File: src/rtl/uart_pkg.sv
// uart_pkg: shared states, parity modes and frame-length helper for the UART transmitter
package uart_pkg;
  typedef enum logic [2:0] {IDLE, START, DATA, PAR, STOP} state_t;
  localparam int PAR_NONE = 0;
  localparam int PAR_EVEN = 1;
  localparam int PAR_ODD = 2;
  // frame length in bit periods
  function automatic int frame_len(int data_bits, int parity, int stop_bits);
    return 1 + data_bits + (parity != PAR_NONE ? 1 : 0) + stop_bits;
  endfunction
endpackage

File: src/rtl/uart_tx_param_if.sv
// uart_tx_param_if: valid/ready word handshake between producer and transmitter
interface uart_tx_param_if #(parameter int DATA_BITS = 8);
  logic [DATA_BITS-1:0] data;
  logic valid;
  logic ready;
  modport master(output data, valid, input ready);
  modport slave(input data, valid, output ready);
endinterface

File: src/rtl/uart_bit_timer.sv
// uart_bit_timer: counts CLKS_PER_BIT cycles per serial bit and pulses bit_done on the last one
module uart_bit_timer #(parameter int CLKS_PER_BIT = 414) (
  input  logic CLKIN,
  input  logic RESET,
  input  logic clear,
  input  logic en,
  output logic bit_done
);
  localparam int W = $clog2(CLKS_PER_BIT);
  logic [W-1:0] cnt;
  assign bit_done = en && cnt == W'(CLKS_PER_BIT - 1);
  always_ff @(posedge CLKIN)
    if (RESET || clear) cnt <= '0;
    else if (en) cnt <= bit_done ? '0 : cnt + W'(1);
endmodule

File: src/rtl/uart_tx_param.sv
// uart_tx_param: parametrised UART transmitter, start + LSB-first data + optional parity + stop bits
module uart_tx_param import uart_pkg::*; #(
  parameter int CLKS_PER_BIT = 414,
  parameter int DATA_BITS = 8,
  parameter int PARITY = 0,
  parameter int STOP_BITS = 1
) (
  input  logic CLKIN,
  input  logic RESET,
  uart_tx_param_if.slave bus,
  output logic out,
  output logic busy
);
  if (CLKS_PER_BIT < 2 || DATA_BITS < 5 || DATA_BITS > 9 || PARITY < 0 || PARITY > 2 ||
      STOP_BITS < 1 || STOP_BITS > 2) begin : g_bad_param
    $fatal(1, "uart_tx_param: illegal parameter value");
  end
  state_t state;
  logic [DATA_BITS-1:0] shift;
  logic [3:0] bits;
  logic par;
  logic bit_done;
  logic last;
  logic accept;
  // last cycle of the final stop bit doubles as an accept slot for gapless frames
  assign last = bit_done && state == STOP && bits == 4'(STOP_BITS - 1);
  assign bus.ready = !RESET && (state == IDLE || last);
  assign accept = bus.valid && bus.ready;
  uart_bit_timer #(.CLKS_PER_BIT(CLKS_PER_BIT)) timer (
    .CLKIN(CLKIN),
    .RESET(RESET),
    .clear(accept),
    .en(state != IDLE),
    .bit_done(bit_done)
  );
  always_ff @(posedge CLKIN)
    if (RESET) begin
      state <= IDLE;
      out <= 1'b1;
      busy <= 1'b0;
      bits <= '0;
      shift <= '0;
      par <= 1'b0;
    end else if (accept) begin
      state <= START;
      out <= 1'b0;
      busy <= 1'b1;
      bits <= '0;
      shift <= bus.data;
      par <= ^bus.data ^ (PARITY == PAR_ODD);
    end else if (bit_done)
      case (state)
        START: begin
          state <= DATA;
          out <= shift[0];
        end
        DATA:
          if (bits == 4'(DATA_BITS - 1)) begin
            bits <= '0;
            state <= PARITY != PAR_NONE ? PAR : STOP;
            out <= PARITY != PAR_NONE ? par : 1'b1;
          end else begin
            bits <= bits + 4'd1;
            shift <= shift >> 1;
            out <= shift[1];
          end
        PAR: begin
          state <= STOP;
          out <= 1'b1;
        end
        STOP:
          if (last) begin
            state <= IDLE;
            busy <= 1'b0;
            bits <= '0;
          end else bits <= bits + 4'd1;
        default: state <= IDLE;
      endcase
endmodule

File: src/flat_wrapper.sv
// flat-port wrapper written by rule: the top's interface ports become plain ports
module uart_tx_param_flat import uart_pkg::*;
#(
  parameter int CLKS_PER_BIT = 414,
  parameter int DATA_BITS = 8,
  parameter int PARITY = 0,
  parameter int STOP_BITS = 1
)
  (CLKIN, RESET, out, busy, bus_data, bus_valid, bus_ready);
  uart_tx_param_if #(.DATA_BITS(DATA_BITS)) bus_i ();
  input  logic CLKIN;
  input  logic RESET;
  output logic out;
  output logic busy;
  input wire logic [$bits(bus_i.data)-1:0] bus_data;
  input wire logic [$bits(bus_i.valid)-1:0] bus_valid;
  output wire logic [$bits(bus_i.ready)-1:0] bus_ready;
  assign bus_i.data = bus_data;
  assign bus_i.valid = bus_valid;
  assign bus_ready = bus_i.ready;
  uart_tx_param #(.CLKS_PER_BIT(CLKS_PER_BIT), .DATA_BITS(DATA_BITS), .PARITY(PARITY), .STOP_BITS(STOP_BITS)) u_core (.CLKIN(CLKIN), .RESET(RESET), .bus(bus_i), .out(out), .busy(busy));
endmodule
File: config.mk
export PLATFORM = asap7
export DESIGN_NAME = uart_tx_param_flat
export DESIGN_NICKNAME = d
export VERILOG_FILES = /design/src/rtl/uart_pkg.sv /design/src/rtl/uart_tx_param_if.sv /design/src/rtl/uart_bit_timer.sv /design/src/rtl/uart_tx_param.sv /design/src/flat_wrapper.sv
export SDC_FILE = /design/constraint.sdc
export NUM_CORES = 1
export LEC_CHECK = 0
export BUFFER_PORTS_ARGS = -buffer_cell BUFx4_ASAP7_75t_R
export CORE_UTILIZATION = 39
export CORNER = WC
export CTS_BUF_LIST = BUFx8_ASAP7_75t_R
export DETAILED_ROUTE_END_ITERATION = 10
export PLACE_DENSITY = 0.58
export SYNTH_ARGS = -nofsm -noshare
export SYNTH_HDL_FRONTEND = slang
export SYNTH_SLANG_ARGS = --single-unit
File: constraint.sdc
# times in ps, capacitances in fF
create_clock -name CLKIN -period 555 [get_ports CLKIN]
set_clock_uncertainty 20 [all_clocks]
set_input_delay 111 -clock CLKIN [delete_from_list [all_inputs] [get_ports CLKIN]]
set_output_delay 111 -clock CLKIN [all_outputs]
set_load 10 [all_outputs]
File: asap7_excerpts/config.mk
# Excerpt of asap7/config.mk
# The design's config.mk overrides what is set with ?=.
export DONT_USE_CELLS          = *x1p*_ASAP7* *xp*_ASAP7*
export DONT_USE_CELLS          += SDF* ICG*
export MIN_ROUTING_LAYER       ?= M2
export MIN_CLK_ROUTING_LAYER   ?= M4
export MAX_ROUTING_LAYER       ?= M7
File: asap7_excerpts/tech.lef
# Excerpt of asap7/lef/asap7_tech_1x_201209.lef
LAYER M2
  TYPE ROUTING ;
  DIRECTION HORIZONTAL ;
  WIDTH 0.018 ;
  PITCH 0.045 0.036 ;
END M2
LAYER M3
  TYPE ROUTING ;
  DIRECTION VERTICAL ;
  PITCH 0.036 ;
  WIDTH 0.018 ;
END M3
LAYER M4
  TYPE ROUTING ;
  DIRECTION HORIZONTAL ;
  PITCH 0.048 ;
  WIDTH 0.024 ;
END M4
LAYER M5
  TYPE ROUTING ;
  DIRECTION VERTICAL ;
  PITCH 0.048 ;
  WIDTH 0.024 ;
END M5
LAYER M6
  TYPE ROUTING ;
  DIRECTION HORIZONTAL ;
  PITCH 0.064 ;
  WIDTH 0.032 ;
END M6
LAYER M7
  TYPE ROUTING ;
  DIRECTION VERTICAL ;
  PITCH 0.064 ;
  WIDTH 0.032 ;
  TYPE ROUTING ;
  DIRECTION VERTICAL ;
END M7
# Excerpt of asap7/lef/asap7sc7p5t_28_R_1x_220121a.lef
SITE asap7sc7p5t
  CLASS CORE ;
  SIZE 0.054 BY 0.270 ;
END asap7sc7p5t
File: asap7_excerpts/setRC.tcl
# Excerpt of asap7/setRC.tcl
# kohm/um and fF/um, for estimates until the routed wires are extracted.
set_layer_rc -layer M2 -resistance 4.62311E-02 -capacitance 1.84542E-01
set_layer_rc -layer M3 -resistance 3.63251E-02 -capacitance 1.53955E-01
set_layer_rc -layer M4 -resistance 2.03083E-02 -capacitance 1.89434E-01
set_layer_rc -layer M5 -resistance 1.93005E-02 -capacitance 1.71593E-01
set_layer_rc -layer M6 -resistance 1.18619E-02 -capacitance 1.76146E-01
set_layer_rc -layer M7 -resistance 1.25311E-02 -capacitance 1.47030E-01
set_wire_rc -signal -resistance 3.23151E-02 -capacitance 1.73323E-01
set_wire_rc -clock -resistance 5.13971E-02 -capacitance 1.44549E-01
File: asap7_excerpts/cells.lib
/* An excerpt, not the whole library; the values are those that the flow read. Cells: for some kinds
   of gate, the type with the most instances after synthesis (run 1). It also covers part of the
   worst setup path after layout (run 1). Some of that path's arcs have their delay table, with only
   the index points near the path's slews and loads. Units and nominal conditions, the same in each
   file, are given once. Other cells, attributes and tables are omitted. */
/* asap7/lib/NLDM/asap7sc7p5t_AO_RVT_SS_nldm_211120.lib.gz */
library (asap7sc7p5t_AO_RVT_SS_nldm_211120) {
  delay_model : table_lookup;
  capacitive_load_unit (1,ff);
  leakage_power_unit : "1pW";
  time_unit : "1ps";
  voltage_unit : "1V";
  nom_temperature : 100;
  nom_voltage : 0.63;
  operating_conditions (PVT_0P63V_100C) {
    process : 1;
    temperature : 100;
    voltage : 0.63;
  }
  lu_table_template (delay_template_7x7_x1) {
    variable_1 : input_net_transition;
    variable_2 : total_output_net_capacitance;
  }
  cell (AOI21x1_ASAP7_75t_R) {
    area : 0.11664;
    pin (Y) {
      direction : output;
      function : "(!A1 * !B) + (!A2 * !B)";
      timing () {
        related_pin : "A2";
        timing_sense : negative_unate;
        timing_type : combinational;
        cell_rise (delay_template_7x7_x1) {
          index_1 ("20, 40");
          index_2 ("1.44, 2.88");
          values ( \
            "23.4439, 32.6812", \
            "28.1972, 37.7186" \
          );
        }
      }
    }
    pin (A1) {
      direction : input;
      capacitance : 1.02945;
    }
    pin (A2) {
      direction : input;
      capacitance : 0.885352;
    }
    pin (B) {
      direction : input;
      capacitance : 1.06635;
    }
  }
}
/* asap7/lib/NLDM/asap7sc7p5t_INVBUF_RVT_SS_nldm_220122.lib.gz */
library (asap7sc7p5t_INVBUF_RVT_SS_nldm_211120) {
  lu_table_template (delay_template_7x7_x1) {
    variable_1 : input_net_transition;
    variable_2 : total_output_net_capacitance;
  }
  cell (BUFx6f_ASAP7_75t_R) {
    area : 0.1458;
    pin (Y) {
      direction : output;
      function : "A";
      timing () {
        related_pin : "A";
        timing_sense : positive_unate;
        timing_type : combinational;
        cell_rise (delay_template_7x7_x1) {
          index_1 ("20, 40");
          index_2 ("5.76, 11.52, 23.04");
          values ( \
            "29.8465, 36.5101, 49.2132", \
            "36.4116, 43.1712, 55.8653" \
          );
        }
      }
    }
    pin (A) {
      direction : input;
      capacitance : 1.11924;
    }
  }
  cell (INVx1_ASAP7_75t_R) {
    area : 0.04374;
    leakage_power () {
      value : 707.158;
    }
    pin (Y) {
      direction : output;
      function : "!A";
      timing () {
        related_pin : "A";
        timing_sense : negative_unate;
        timing_type : combinational;
        cell_rise (delay_template_7x7_x1) {
          index_1 ("10, 20, 40, 80");
          index_2 ("1.44, 2.88");
          values ( \
            "16.4251, 25.6911", \
            "20.0288, 29.3156", \
            "26.8262, 36.9058", \
            "36.0015, 49.924" \
          );
        }
      }
    }
    pin (A) {
      direction : input;
      capacitance : 0.578766;
    }
  }
}
/* asap7/lib/NLDM/asap7sc7p5t_SEQ_RVT_SS_nldm_220123.lib */
library (asap7sc7p5t_SEQ_RVT_SS_nldm_220123) {
  lu_table_template (delay_template_7x7) {
    variable_1 : input_net_transition;
    variable_2 : total_output_net_capacitance;
  }
  cell (DFFHQNx1_ASAP7_75t_R) {
    area : 0.2916;
    leakage_power () {
      value : 3148.24;
    }
    pin (QN) {
      direction : output;
      function : "IQN";
      timing () {
        related_pin : "CLK";
        timing_sense : non_unate;
        timing_type : rising_edge;
        cell_fall (delay_template_7x7) {
          index_1 ("10, 20, 40");
          index_2 ("0.72, 1.44");
          values ( \
            "70.7562, 79.0601", \
            "74.375, 82.6789", \
            "81.2066, 89.5065" \
          );
        }
      }
    }
    pin (CLK) {
      direction : input;
      capacitance : 0.446638;
    }
    pin (D) {
      direction : input;
      capacitance : 0.524726;
    }
    ff (IQN,IQNN) {
      clocked_on : "CLK";
      next_state : "!D";
    }
  }
}
/* asap7/lib/NLDM/asap7sc7p5t_SIMPLE_RVT_SS_nldm_211120.lib.gz */
library (asap7sc7p5t_SIMPLE_RVT_SS_nldm_211120) {
  lu_table_template (delay_template_7x7_x1) {
    variable_1 : input_net_transition;
    variable_2 : total_output_net_capacitance;
  }
  cell (AND3x1_ASAP7_75t_R) {
    area : 0.08748;
    leakage_power () {
      value : 1507.8;
    }
    pin (Y) {
      direction : output;
      function : "(A * B * C)";
    }
    pin (A) {
      direction : input;
      capacitance : 0.548668;
    }
    pin (B) {
      direction : input;
      capacitance : 0.511133;
    }
    pin (C) {
      direction : input;
      capacitance : 0.510343;
    }
  }
  cell (AND5x2_ASAP7_75t_R) {
    area : 0.2916;
    pin (Y) {
      direction : output;
      function : "(A * B * C * D * E)";
      timing () {
        related_pin : "D";
        timing_sense : positive_unate;
        timing_type : combinational;
        cell_rise (delay_template_7x7_x1) {
          index_1 ("10, 20, 40");
          index_2 ("5.76, 11.52, 23.04");
          values ( \
            "74.4404, 95.133, 133.116", \
            "77.0721, 97.7209, 135.732", \
            "81.3742, 102.07, 140.06" \
          );
        }
      }
    }
    pin (A) {
      direction : input;
      capacitance : 0.930814;
    }
    pin (B) {
      direction : input;
      capacitance : 0.885103;
    }
    pin (C) {
      direction : input;
      capacitance : 0.912315;
    }
    pin (D) {
      direction : input;
      capacitance : 0.881985;
    }
    pin (E) {
      direction : input;
      capacitance : 0.86807;
    }
  }
  cell (NAND2x1_ASAP7_75t_R) {
    area : 0.08748;
    leakage_power () {
      value : 1019.9;
    }
    pin (Y) {
      direction : output;
      function : "(!A) + (!B)";
    }
    pin (A) {
      direction : input;
      capacitance : 0.924899;
    }
    pin (B) {
      direction : input;
      capacitance : 0.924444;
    }
  }
  cell (OR4x1_ASAP7_75t_R) {
    area : 0.10206;
    pin (Y) {
      direction : output;
      function : "(A) + (B) + (C) + (D)";
      timing () {
        related_pin : "D";
        timing_sense : positive_unate;
        timing_type : combinational;
        cell_fall (delay_template_7x7_x1) {
          index_1 ("20, 40, 80");
          index_2 ("0.72, 1.44, 2.88");
          values ( \
            "59.705, 66.0229, 76.118", \
            "62.8918, 69.2171, 79.3043", \
            "68.3739, 74.7798, 84.9038" \
          );
        }
      }
    }
    pin (A) {
      direction : input;
      capacitance : 0.553988;
    }
    pin (B) {
      direction : input;
      capacitance : 0.50988;
    }
    pin (C) {
      direction : input;
      capacitance : 0.505853;
    }
    pin (D) {
      direction : input;
      capacitance : 0.524946;
    }
  }
}
[Use of the excerpt's cells after synthesis (run 1)]
Instances and area
  DFFHQNx1: number 26, total area 7.582 µm²
  NAND2x1: number 24, total area 2.100 µm²
  INVx1: number 12, total area 0.525 µm²
  AND3x1: number 11, total area 0.962 µm²
  AOI21x1: number 6, total area 0.700 µm²
  BUFx6f: number 4, total area 0.583 µm²
  OR4x1: number 4, total area 0.408 µm²
  AND5x2: number 1, total area 0.292 µm²
  other types (25): number 80, total area 8.865 µm²
  all cells: number 168, total area 22.016 µm²

[Slew, load and delay along the final worst setup path (run 1)]
Loads are pin plus wire capacitance. Wire resistance can move a delay away from a plain table lookup.
Launch
  path type: register to output
  launch clock arrival: 65.3 ps
Arcs
  DFFHQNx1: arc CLK -> QN, edge in and out rise -> fall, wire delay to the input 0.0 ps, input transition 25.8 ps, fanout 2, output load 1.26 fF, cell delay 82.6 ps
  INVx1: arc A -> Y, edge in and out fall -> rise, wire delay to the input 0.1 ps, input transition 37.5 ps, fanout 2, output load 1.97 fF, cell delay 29.6 ps
  AND5x2: arc D -> Y, edge in and out rise -> rise, wire delay to the input 0.1 ps, input transition 37.6 ps, fanout 2, output load 1.76 fF, cell delay 66.5 ps
  NAND2x1: arc B -> Y, edge in and out rise -> fall, wire delay to the input 0.1 ps, input transition 28.7 ps, fanout 4, output load 2.32 fF, cell delay 23.9 ps
  OR4x1: arc D -> Y, edge in and out fall -> fall, wire delay to the input 0.1 ps, input transition 31.7 ps, fanout 2, output load 1.71 fF, cell delay 69.7 ps
  AOI21x1: arc A2 -> Y, edge in and out fall -> rise, wire delay to the input 0.1 ps, input transition 33.4 ps, fanout 1, output load 1.70 fF, cell delay 28.2 ps
  BUFx6f: arc A -> Y, edge in and out rise -> rise, wire delay to the input 0.3 ps, input transition 37.4 ps, fanout 1, output load 10.11 fF, cell delay 40.2 ps
End of the path
  arrival: 407.8 ps
  required time: 424.0 ps
  setup slack: 16.2 ps

==> metrics.txt, run 1 <==
hold buffer count at cts 0; Power Density 3778 nW/um^2; post-route ant nets 0; global placement routability congestion 0.5027; synth unique cells 33; RR Startpoint u_core.timer.cnt[2]; Pwr Total 0.00009398 W; routed len/inst 1.577 um; Fin. Hold Viols 0; Worst slew margin 0.4597; Die Height 9.513 um; I/O pins 14; Hold Path Depth 2; die area 90.50 sq um; Worst Hold Class input pin to flop; CTS buffer count 3; crit path launch type flop; Syn Inst Count 168; Synth area leader DFFHQNx1; Reg2Reg Setup Slack 54 ps; Critical Path RT 424 ps; Area Overhead vs Synth 12.98%; clock period minus final worst setup slack 538.8 ps; drc violations 0; RR Endpoint u_core.shift[6]; Clock Latency Late Sink 65 ps; grt ovf 0; fill count 273; routed vias 1504; r2r worst-path depth 6; pin count of the biggest net entering global routing 17; RSZ-0062 raised after global routing false; synthesized flop and latch total 26; crit path capture type output pin; root buffer cell BUFx8; CP max FO 4; Iteration-0 DRC Markers 40; dpl hpwl 277.6 um; global-route wire length before repair 625 um; clk buf depth 2; Top FF cell, synth DFFHQNx1; Yosys Warn Count 1; CTS tree built; core area 54.33 sq um; Least-Margin Pin Slew 172.9 ps; H-Tree Depth 1; Arr. time, crit path 408 ps; Pre-Repair DR Iteration Count 3; mean post-synth cell area 0.1310 sq um; Starting Density 0.4053; Buffers on Ports 13; Mapped Nets 179; worst setup path end bus_ready; Final Cycle Share 0.9709; vias in the first global route 1444; GRT Total Usage 0.05386; largest cells by area after synthesis DFFHQNx1 34%, NAND2x1 9.5%, AO32x1 4.8%; Via density 6.427; leakage power 306.1 nW; pins over their slew limit 0; Die X-Extent 9.513 um; Finish-stage setup viols 0; Synth top area share 0.3444; clk sinks 26; MaxCap Viol Count 0; achievable frequency 1856 MHz; critical path type flop to output pin; synthesized area 22.02 sq um; setup_tns 0 ps; Crit. Startpoint u_core.timer.cnt[4]; n_diodes 0; share of cells above drive strength 1 0.3444; Seq/Total Area, Yosys 0.3444; WL final 369 um; VDD IR-drop max 936.7 uV; asr flop ratio synth 0; layout net count 192; Worst-path clk slew 26 ps; status finished clean; Site Rows 27
-- cells by family after synthesis --
family	count (synthesis)	share of synthesized area
AO/OA/AOI/OAI	34	0.1921
XOR/XNOR	5	0.03642
buffers and inverters	29	0.1000
flip-flops	26	0.3444
AND/OR/NAND/NOR	74	0.3272
-- cell type report --
| cell class | count | area, sq um | share of cell area |
|---|---|---|---|
| well taps | 54 | 1.575 | 0.06331 |
| flip-flops and latches | 26 | 7.582 | 0.3048 |
| clock buffers | 4 | 0.6998 | 0.02814 |
| multi-input cells | 113 | 12.23 | 0.4918 |
| repair buffers | 25 | 2.260 | 0.09086 |
| inverters | 12 | 0.5249 | 0.02110 |
-- power by group --
group | internal, W | switching [W] | total [W]
Combinational | 0.00000614 | 0.00000753 | 0.0000139
Clock | 0.0000192 | 0.0000130 | 0.0000322
Sequential | 0.0000463 | 0.00000151 | 0.0000479
Total | 0.0000716 | 0.0000221 | 0.0000940
-- timing repair --
item / CTS / global route
gates resized for setup: 2 / 0
setup endpoints to repair: 1 / 0
setup buffers: 5 / 0
-- worst min-delay path by stage --
stage                        startpoint                   to  slack [ps]
finish                      bus_data[4]      u_core.shift[4]          68
global route                bus_data[4]      u_core.shift[4]          66
CTS                         bus_data[2]      u_core.shift[2]          67
detailed placement          u_core.busy          u_core.busy          80
global placement            u_core.busy          u_core.busy          81
floorplan           u_core.timer.cnt[3]  u_core.timer.cnt[3]          80
-- critical path: stages, from the launching register on --
cell	delay (ps)
DFFHQNx1	83
INVx1	30
AND5x2	66
NAND2x1	24
OR4x1	70
AOI21x1	28
BUFx6f	40
-- cells in the final DEF, fill, tap and decap left out, drive strengths merged --
cell and instances:
NAND2 24, BUF 29, AO21 2, AND3 12, AO31 2, AOI21 6, OR5 3, INV 12
OR3 4, XNOR2 1, AOI211 1, NOR2 6, AND2 7, OAI21 4, OA211 1, OA21 7
AO32 9, XOR2 4, OA31 1, OR2 3, AND5 3, DFFHQN 26, OA33 1, AND4 6
OR4 6
-- state kept, by name, summed over array words and instances (netlist names) --
signal            cells
u_core.shift          8
u_core.out            1
u_core.timer.cnt      9
u_core.busy           1
u_core.state          3
u_core.bits           4
-- metrics by stage --
step | hold WS, ps | cells | instance area [sq um] | setup slack [ps] | utilization
6_report | 68.25 | 234 | 24.87 | 16.16 | 0.4579
5_1_grt | 65.57 | 234 | 24.87 | 2.427 | 0.4579
4_1_cts | 67.20 | 234 | 24.87 | 16.23 | 0.4579
3_5_place_dp | 80.46 | 225 | 23.77 | 46.79 | 0.4375
3_3_place_gp | 81.25 | 225 | 23.77 | 57.58 | 0.4375
2_1_floorplan | 79.98 | 168 | 22.02 | 41.34 | -
-- routing by layer --
layer	global-route usage	wire (um)	up-vias	share of wire
M1	-	-	616	-
M2	0.1227	152	814	0.41
M3	0.1057	181	60	0.49
M4	0.01240	21	14	0.057
M5	0.02111	13	0	0.035
M6	0	0	0	0
M7	0	0	-	0
-- cell usage after synthesis (3+ instances only) --
library cell	instances
AOI21x1	6
INVx1	12
AO32x1	9
OA21x2	7
AND4x1	6
OR2x2	3
AND2x2	6
XOR2x2	4
DFFHQNx1	26
BUFx6f	4
OR3x1	4
OR4x1	4
AND3x1	11
NOR2x1	5
NAND2x1	24
BUFx3	10
BUFx2	3
OAI21x1	4
Note: power is estimated with default switching activity, not from simulation.
==> run 2, diff against run 1 <==
- SETUP_SLACK_MARGIN: default -> 40.0
==> run 2 against run 1 <==
Setup slack improved by 10 ps. Sequential power is essentially flat. Clock-buffer cell count stayed put. Critical endpoint unchanged. Largest cell class unchanged.
==> metrics.txt, run 2 (synthesis gave the netlist of run 1 again) <==
MaxCap Viol Count 0 (unchanged); Iteration-0 DRC Markers 33 (-18%); routed vias 1552 (+3.2%); grt ovf 0 (unchanged); Clock Latency Late Sink 65 ps (about the same); pins over their slew limit 0 (unchanged); leakage power 318.7 nW (+4.1%); M4 WL post-DR 20 um (-4.8%); n_diodes 0 (unchanged); Flop pwr share 0.509 (about the same); Psw 0.00002218 W (+0.47%); Sw Share 0.2357 (+0.0008179); Worst-path clk slew 26 ps (about the same); layout net count 199 (+3.6%); clk buf depth 2 (unchanged); clk sinks 26 (unchanged); crit path launch type flop; drc violations 0 (unchanged); CTS tree built; share of cells above drive strength 1 0.3743 (+0.02989); clock power share 0.343 (about the same); H-Tree Depth 1 (unchanged); Critical Path RT 424 ps (about the same); pin count of the biggest net entering global routing 17 (unchanged); CP max stage delay 81 ps (-2 ps); Die Height 9.513 um (unchanged); Arr. time, crit path 398 ps (-10 ps); Site Rows 27 (unchanged); fill count 275 (+0.73%); Top Registers u_core.timer.cnt x9, u_core.shift x8, u_core.bits x4; crit-path leading delay family simple AND/OR/NAND/NOR gates; core area 54.33 sq um (unchanged); most flop-heavy register u_core.timer.cnt; Logic pwr share 0.148 (about the same); global placement routability congestion 0.5027 (unchanged); Pwr Total 0.00009410 W (+0.12%); CP max FO 2 (-2); WL final 381 um (+3.3%); CTS buffer count 3 (unchanged); Worst slew margin 0.4609 (+0.001158); crit path capture type output pin; Power Density 3698 nW/um^2 (-2.1%); clock period minus final worst setup slack 528.6 ps (-10.25 ps); die area 90.50 sq um (unchanged); status finished clean; RSZ-0062 raised after global routing true; routed len/inst 1.581 um (+0.25%); setup_tns 0 ps (unchanged); Pre-Repair DR Iteration Count 3 (unchanged); Worst Hold Class input pin to flop; Worst Path Buf+Inv 1 (-1); Critical Path Slowest Stage Cell DFFHQNx1; crit-path cells AND2x2, AND5x2, NAND2x2, OR4x1, AOI21x1, BUFx6f; Die X-Extent 9.513 um (unchanged); Via density 6.440 (+0.19%); Least-Margin Pin Slew 172.5 ps (-0.3707 ps); P_int 0.00007160 W (about the same); I/O pins 14 (unchanged); vias in the first global route 1474 (+2.1%); Starting Density 0.4053 (unchanged); GRT Total Usage 0.05508 (+0.001211); Final Cycle Share 0.9524 (-0.01846); VDD IR-drop max 938.4 uV (+0.17%); commonest non-fill, non-tap cell in the layout DFFHQNx1; max reg flops 9 (unchanged); root buffer cell BUFx8; Buffers on Ports 13 (unchanged); critical path type flop to output pin; dpl hpwl 277.6 um (unchanged); DR WL M3 191 um (+5.5%); most frequent cells in the layout 26 x DFFHQNx1, 23 x NAND2x1, 18 x BUFx2, 12 x INVx1, 12 x BUFx4; achievable frequency 1892 MHz (+1.9%); Fin. Hold Viols 0 (unchanged); wire length on M2 156 um (+2.6%); post-route ant nets 0 (unchanged); Finish-stage setup viols 0 (unchanged); global-route wire length before repair 640 um (+2.4%); Area Overhead vs Synth 15.56%
==> run 2: layout make-up <==
class                   count  area (sq um)  share of cell area
inverters                  12        0.5249             0.02063
repair buffers             32         2.770              0.1089
clock buffers               4        0.6998             0.02751
multi-input cells         113         12.29              0.4831
well taps                  54         1.575             0.06189
flip-flops and latches     26         7.582              0.2980
==> run 2: path summary, 6_finish.rpt <==
path | cells after the start | to | startpoint | slack (ps)
max | 6 | bus_ready | u_core.timer.cnt[6] | 26
min | 2 | u_core.shift[4] | bus_data[4] | 68
max reg2reg | 6 | u_core.shift[6] | u_core.timer.cnt[2] | 54
min reg2reg | 2 | u_core.busy | u_core.busy | 82
==> run 2: timing repair <==
action / 4_1_cts / 5_1_grt
setup buffers: 10 / 2
pin swaps: 3 / 1
gates resized for setup: 3 / 0
hold buffers: 0 / 0
endpoints found under the setup margin: 1 / 1
==> run 2: metal layers <==
layer | part of all wire | up-vias | GRT usage
M7 | 0 | - | 0
M1 | - | 630 | -
M6 | 0 | 0 | 0
M2 | 0.41 | 851 | 0.1243
M3 | 0.50 | 57 | 0.1096
M4 | 0.052 | 14 | 0.01240
M5 | 0.034 | 0 | 0.02111
==> run 2: power groups by stage <==
stage	combinational [W]	clock, W	sequential [W]
after floorplan	0.0000122	0	0.0000492
after global placement	0.0000135	0	0.0000494
after detailed placement	0.0000137	0	0.0000494
after CTS	0.0000139	0.0000328	0.0000479
after global routing	0.0000144	0.0000340	0.0000480
final	0.0000139	0.0000323	0.0000479
==> run 2: stage by stage <==
step	hold slack [ps]	utilization	setup WS, ps	instance area (sq um)	instances
after detailed placement	80.46	0.4375	46.79	23.77	225
after global routing	65.57	0.4683	16.81	25.44	241
after global placement	81.25	0.4375	57.58	23.77	225
final	68.12	0.4683	26.40	25.44	241
after CTS	67.20	0.4656	26.55	25.30	239
after floorplan	79.98	-	41.34	22.02	168
==> run 3, diff against run 2 <==
- SYNTH_HIERARCHICAL: default -> 1
- SYNTH_MINIMUM_KEEP_SIZE: default -> 0
==> run 3 against run 2 <==
The flow now finishes with violations (negative setup slack). Clock-buffer cell count did not move. Global-route usage barely moved. Setup slack got worse by 60 ps. Design area rose by 3.3%.
==> metrics.txt, run 3 <==
root buffer cell BUFx8; mean post-synth cell area 0.1294 sq um (-1.3%); leakage power 332.2 nW (+4.2%); Yosys Warn Count 34 (+33); violated checks negative setup slack; Buffers on Ports 13 (unchanged); WL final 392 um (+2.9%); CTS buffer count 3 (unchanged); Synth top area share 0.3408 (-0.003611); setup_tns -33.95 ps (-33.95 ps); routed len/inst 1.581 um (about the same); status complete, but fails checks; n_diodes 0 (unchanged); crit path launch type flop; Die X-Extent 9.553 um (+0.42%); Arr. time, crit path 458 ps (+60 ps); crit-path cells AND2x4, NAND2x2, INVx3, OR4x1, NOR2x1, AND5x2, OA211x2, BUFx6f; Clock Latency Late Sink 65 ps (about the same); synth unique cells 32 (-3.0%); synthesized area 22.25 sq um (+1.1%); critical path type flop to output pin; top-count cell post-synth DFFHQNx1; pin count of the biggest net entering global routing 15 (-2); Syn Inst Count 172 (+2.4%); vias in the first global route 1523 (+3.3%); Worst Path Buf+Inv 2 (+1); asr flop ratio synth 0 (unchanged); Reg2Reg Setup Slack 18 ps (-36 ps); most frequent cells in the layout 26 x DFFHQNx1, 18 x BUFx2, 15 x INVx1, 12 x BUFx4, 11 x AO21x1; MaxCap Viol Count 0 (unchanged); Worst-path clk slew 27 ps (about the same); routed vias 1564 (+0.77%); commonest non-fill, non-tap cell in the layout DFFHQNx1; Via density 6.306 (-2.1%); Top Registers u_core/timer/cnt x9, u_core/shift x8, u_core/bits x4; fin worst setup slack -33.95 ps (-60.36 ps); Die Height 9.553 um (+0.42%); Area Overhead vs Synth 18.15%; pre-CTS setup slack 18.85 ps (-27.94 ps); global-route wire length before repair 647 um (+1.1%); drc violations 0 (unchanged); Least-Margin Pin Slew 202.8 ps (+30.33 ps); most flop-heavy register u_core/timer/cnt; Synth area leader DFFHQNx1; Worst Hold Class input pin to flop; RSZ-0062 raised after global routing true; pins over their slew limit 0 (unchanged); Util after Layout 0.4804 (+0.01209); grt ovf 0 (unchanged); global placement routability congestion 0.5434 (+8.1%); clk buf depth 2 (unchanged); Post-synth top cells 26 x DFFHQNx1, 16 x INVx1, 11 x AO21x1, 11 x NAND2x1, 10 x OR3x1; clock period minus final worst setup slack 589.0 ps (+60.36 ps); clk sinks 26 (unchanged); fill count 273 (-0.73%); CP max stage delay 87 ps (+6 ps); Final Cycle Share 1.061 (+0.1087); Starting Density 0.4066 (+0.001340); achievable frequency 1698 MHz (-10%); Finish-stage setup viols 1 (+1); Seq/Total Area, Yosys 0.3408 (-0.003611); die area 91.26 sq um (+0.84%); post-route ant nets 0 (unchanged); H-Tree Depth 1 (unchanged); Pre-Repair DR Iteration Count 2 (-1); Critical Path Slowest Stage Cell DFFHQNx1; CTS tree built; Top FF cell, synth DFFHQNx1; GRT Total Usage 0.05504 (about the same); synthesized flop and latch total 26 (unchanged); Site Rows 27 (unchanged); core area 54.72 sq um (+0.72%); largest cells by area after synthesis DFFHQNx1 34%, BUFx6f 4.6%, AO21x1 4.3%; Fin. Hold Viols 0 (unchanged); CP max FO 2 (unchanged); Power Density 3739 nW/um^2 (+1.1%); Mapped Nets 183 (+2.2%); crit path capture type output pin; max reg flops 9 (unchanged); I/O pins 14 (unchanged); Worst slew margin 0.3661 (-0.09477); Critical Path RT 424 ps (about the same); Iteration-0 DRC Markers 27 (-18%); share of cells above drive strength 1 0.3866 (+0.01227); Pwr Total 0.00009828 W (+4.4%); crit-path leading delay family simple AND/OR/NAND/NOR gates; dpl hpwl 282.4 um (+1.7%); VDD IR-drop max 1208 uV (+29%); layout net count 206 (+3.5%)
-- run 3: cell types whose count changed after synthesis, moves of 4 or more --
cell | before | now
NAND2x1 | 24 | 11
AO21x1 | 2 | 11
OR3x1 | 4 | 10
AND4x1 | 6 | 2
INVx1 | 12 | 16
OA211x2 | 1 | 5
-- run 3: cell type report --
| cell class | instances | area, sq um | share of cell area |
|---|---|---|---|
| Clock buffer | 4 | 0.6998 | 0.02662 |
| Inverter | 17 | 0.7873 | 0.02995 |
| Sequential cell | 26 | 7.582 | 0.2884 |
| Tap cell | 54 | 1.575 | 0.05990 |
| Multi-Input combinational cell | 110 | 12.26 | 0.4664 |
| Timing Repair Buffer | 37 | 3.383 | 0.1287 |
-- run 3: kinds of logic after synthesis --
logic type	after synthesis	synth area share
buffers and inverters	36	0.1239
AOI/OAI and AO/OA	47	0.2516
xor gates and xnor gates	4	0.02883
and+or+nand+nor	59	0.2549
DFF	26	0.3408
-- run 3: metrics by stage --
step	cell area (sq um)	std cells	hold WS [ps]
after floorplan	22.76	172	77.32
after global placement	24.28	231	82.46
after detailed placement	24.28	231	83.92
final	26.29	248	67.72
after CTS	25.89	243	66.95
after global routing	26.29	248	66.36
-- run 3: routing by layer --
layer  up-vias  GRT usage  wire length, um
M7           -          0                0
M6           0          0                0
M5           0    0.01583               14
M4          15    0.01791               26
M3          61     0.1150              192
M2         844     0.1173              157
M1         644          -                -
-- run 3: timing repair --
item                       4_1_cts  5_1_grt
setup buffers                    7        5
pin swaps                        4        2
hold buffers                     0        0
gates cloned                     1        0
gates resized for setup         10        1
setup endpoints to repair       11       24
-- run 3: where the power goes --
| group | internal [W] | switching [W] |
|---|---|---|
| combinational | 0.00000913 | 0.00000906 |
| sequential | 0.0000463 | 0.000000833 |
| clock | 0.0000192 | 0.0000134 |
-- run 3: worst paths after layout --
path                                             to           startpoint  cells after the start
worst max-delay path                      bus_ready      u_core/state[0]                      8
worst min register to register  u_core/timer/cnt[2]  u_core/timer/cnt[2]                      2
worst max register to register  u_core/timer/cnt[3]      u_core/state[0]                     11
worst min-delay path                u_core/shift[0]          bus_data[0]                      2
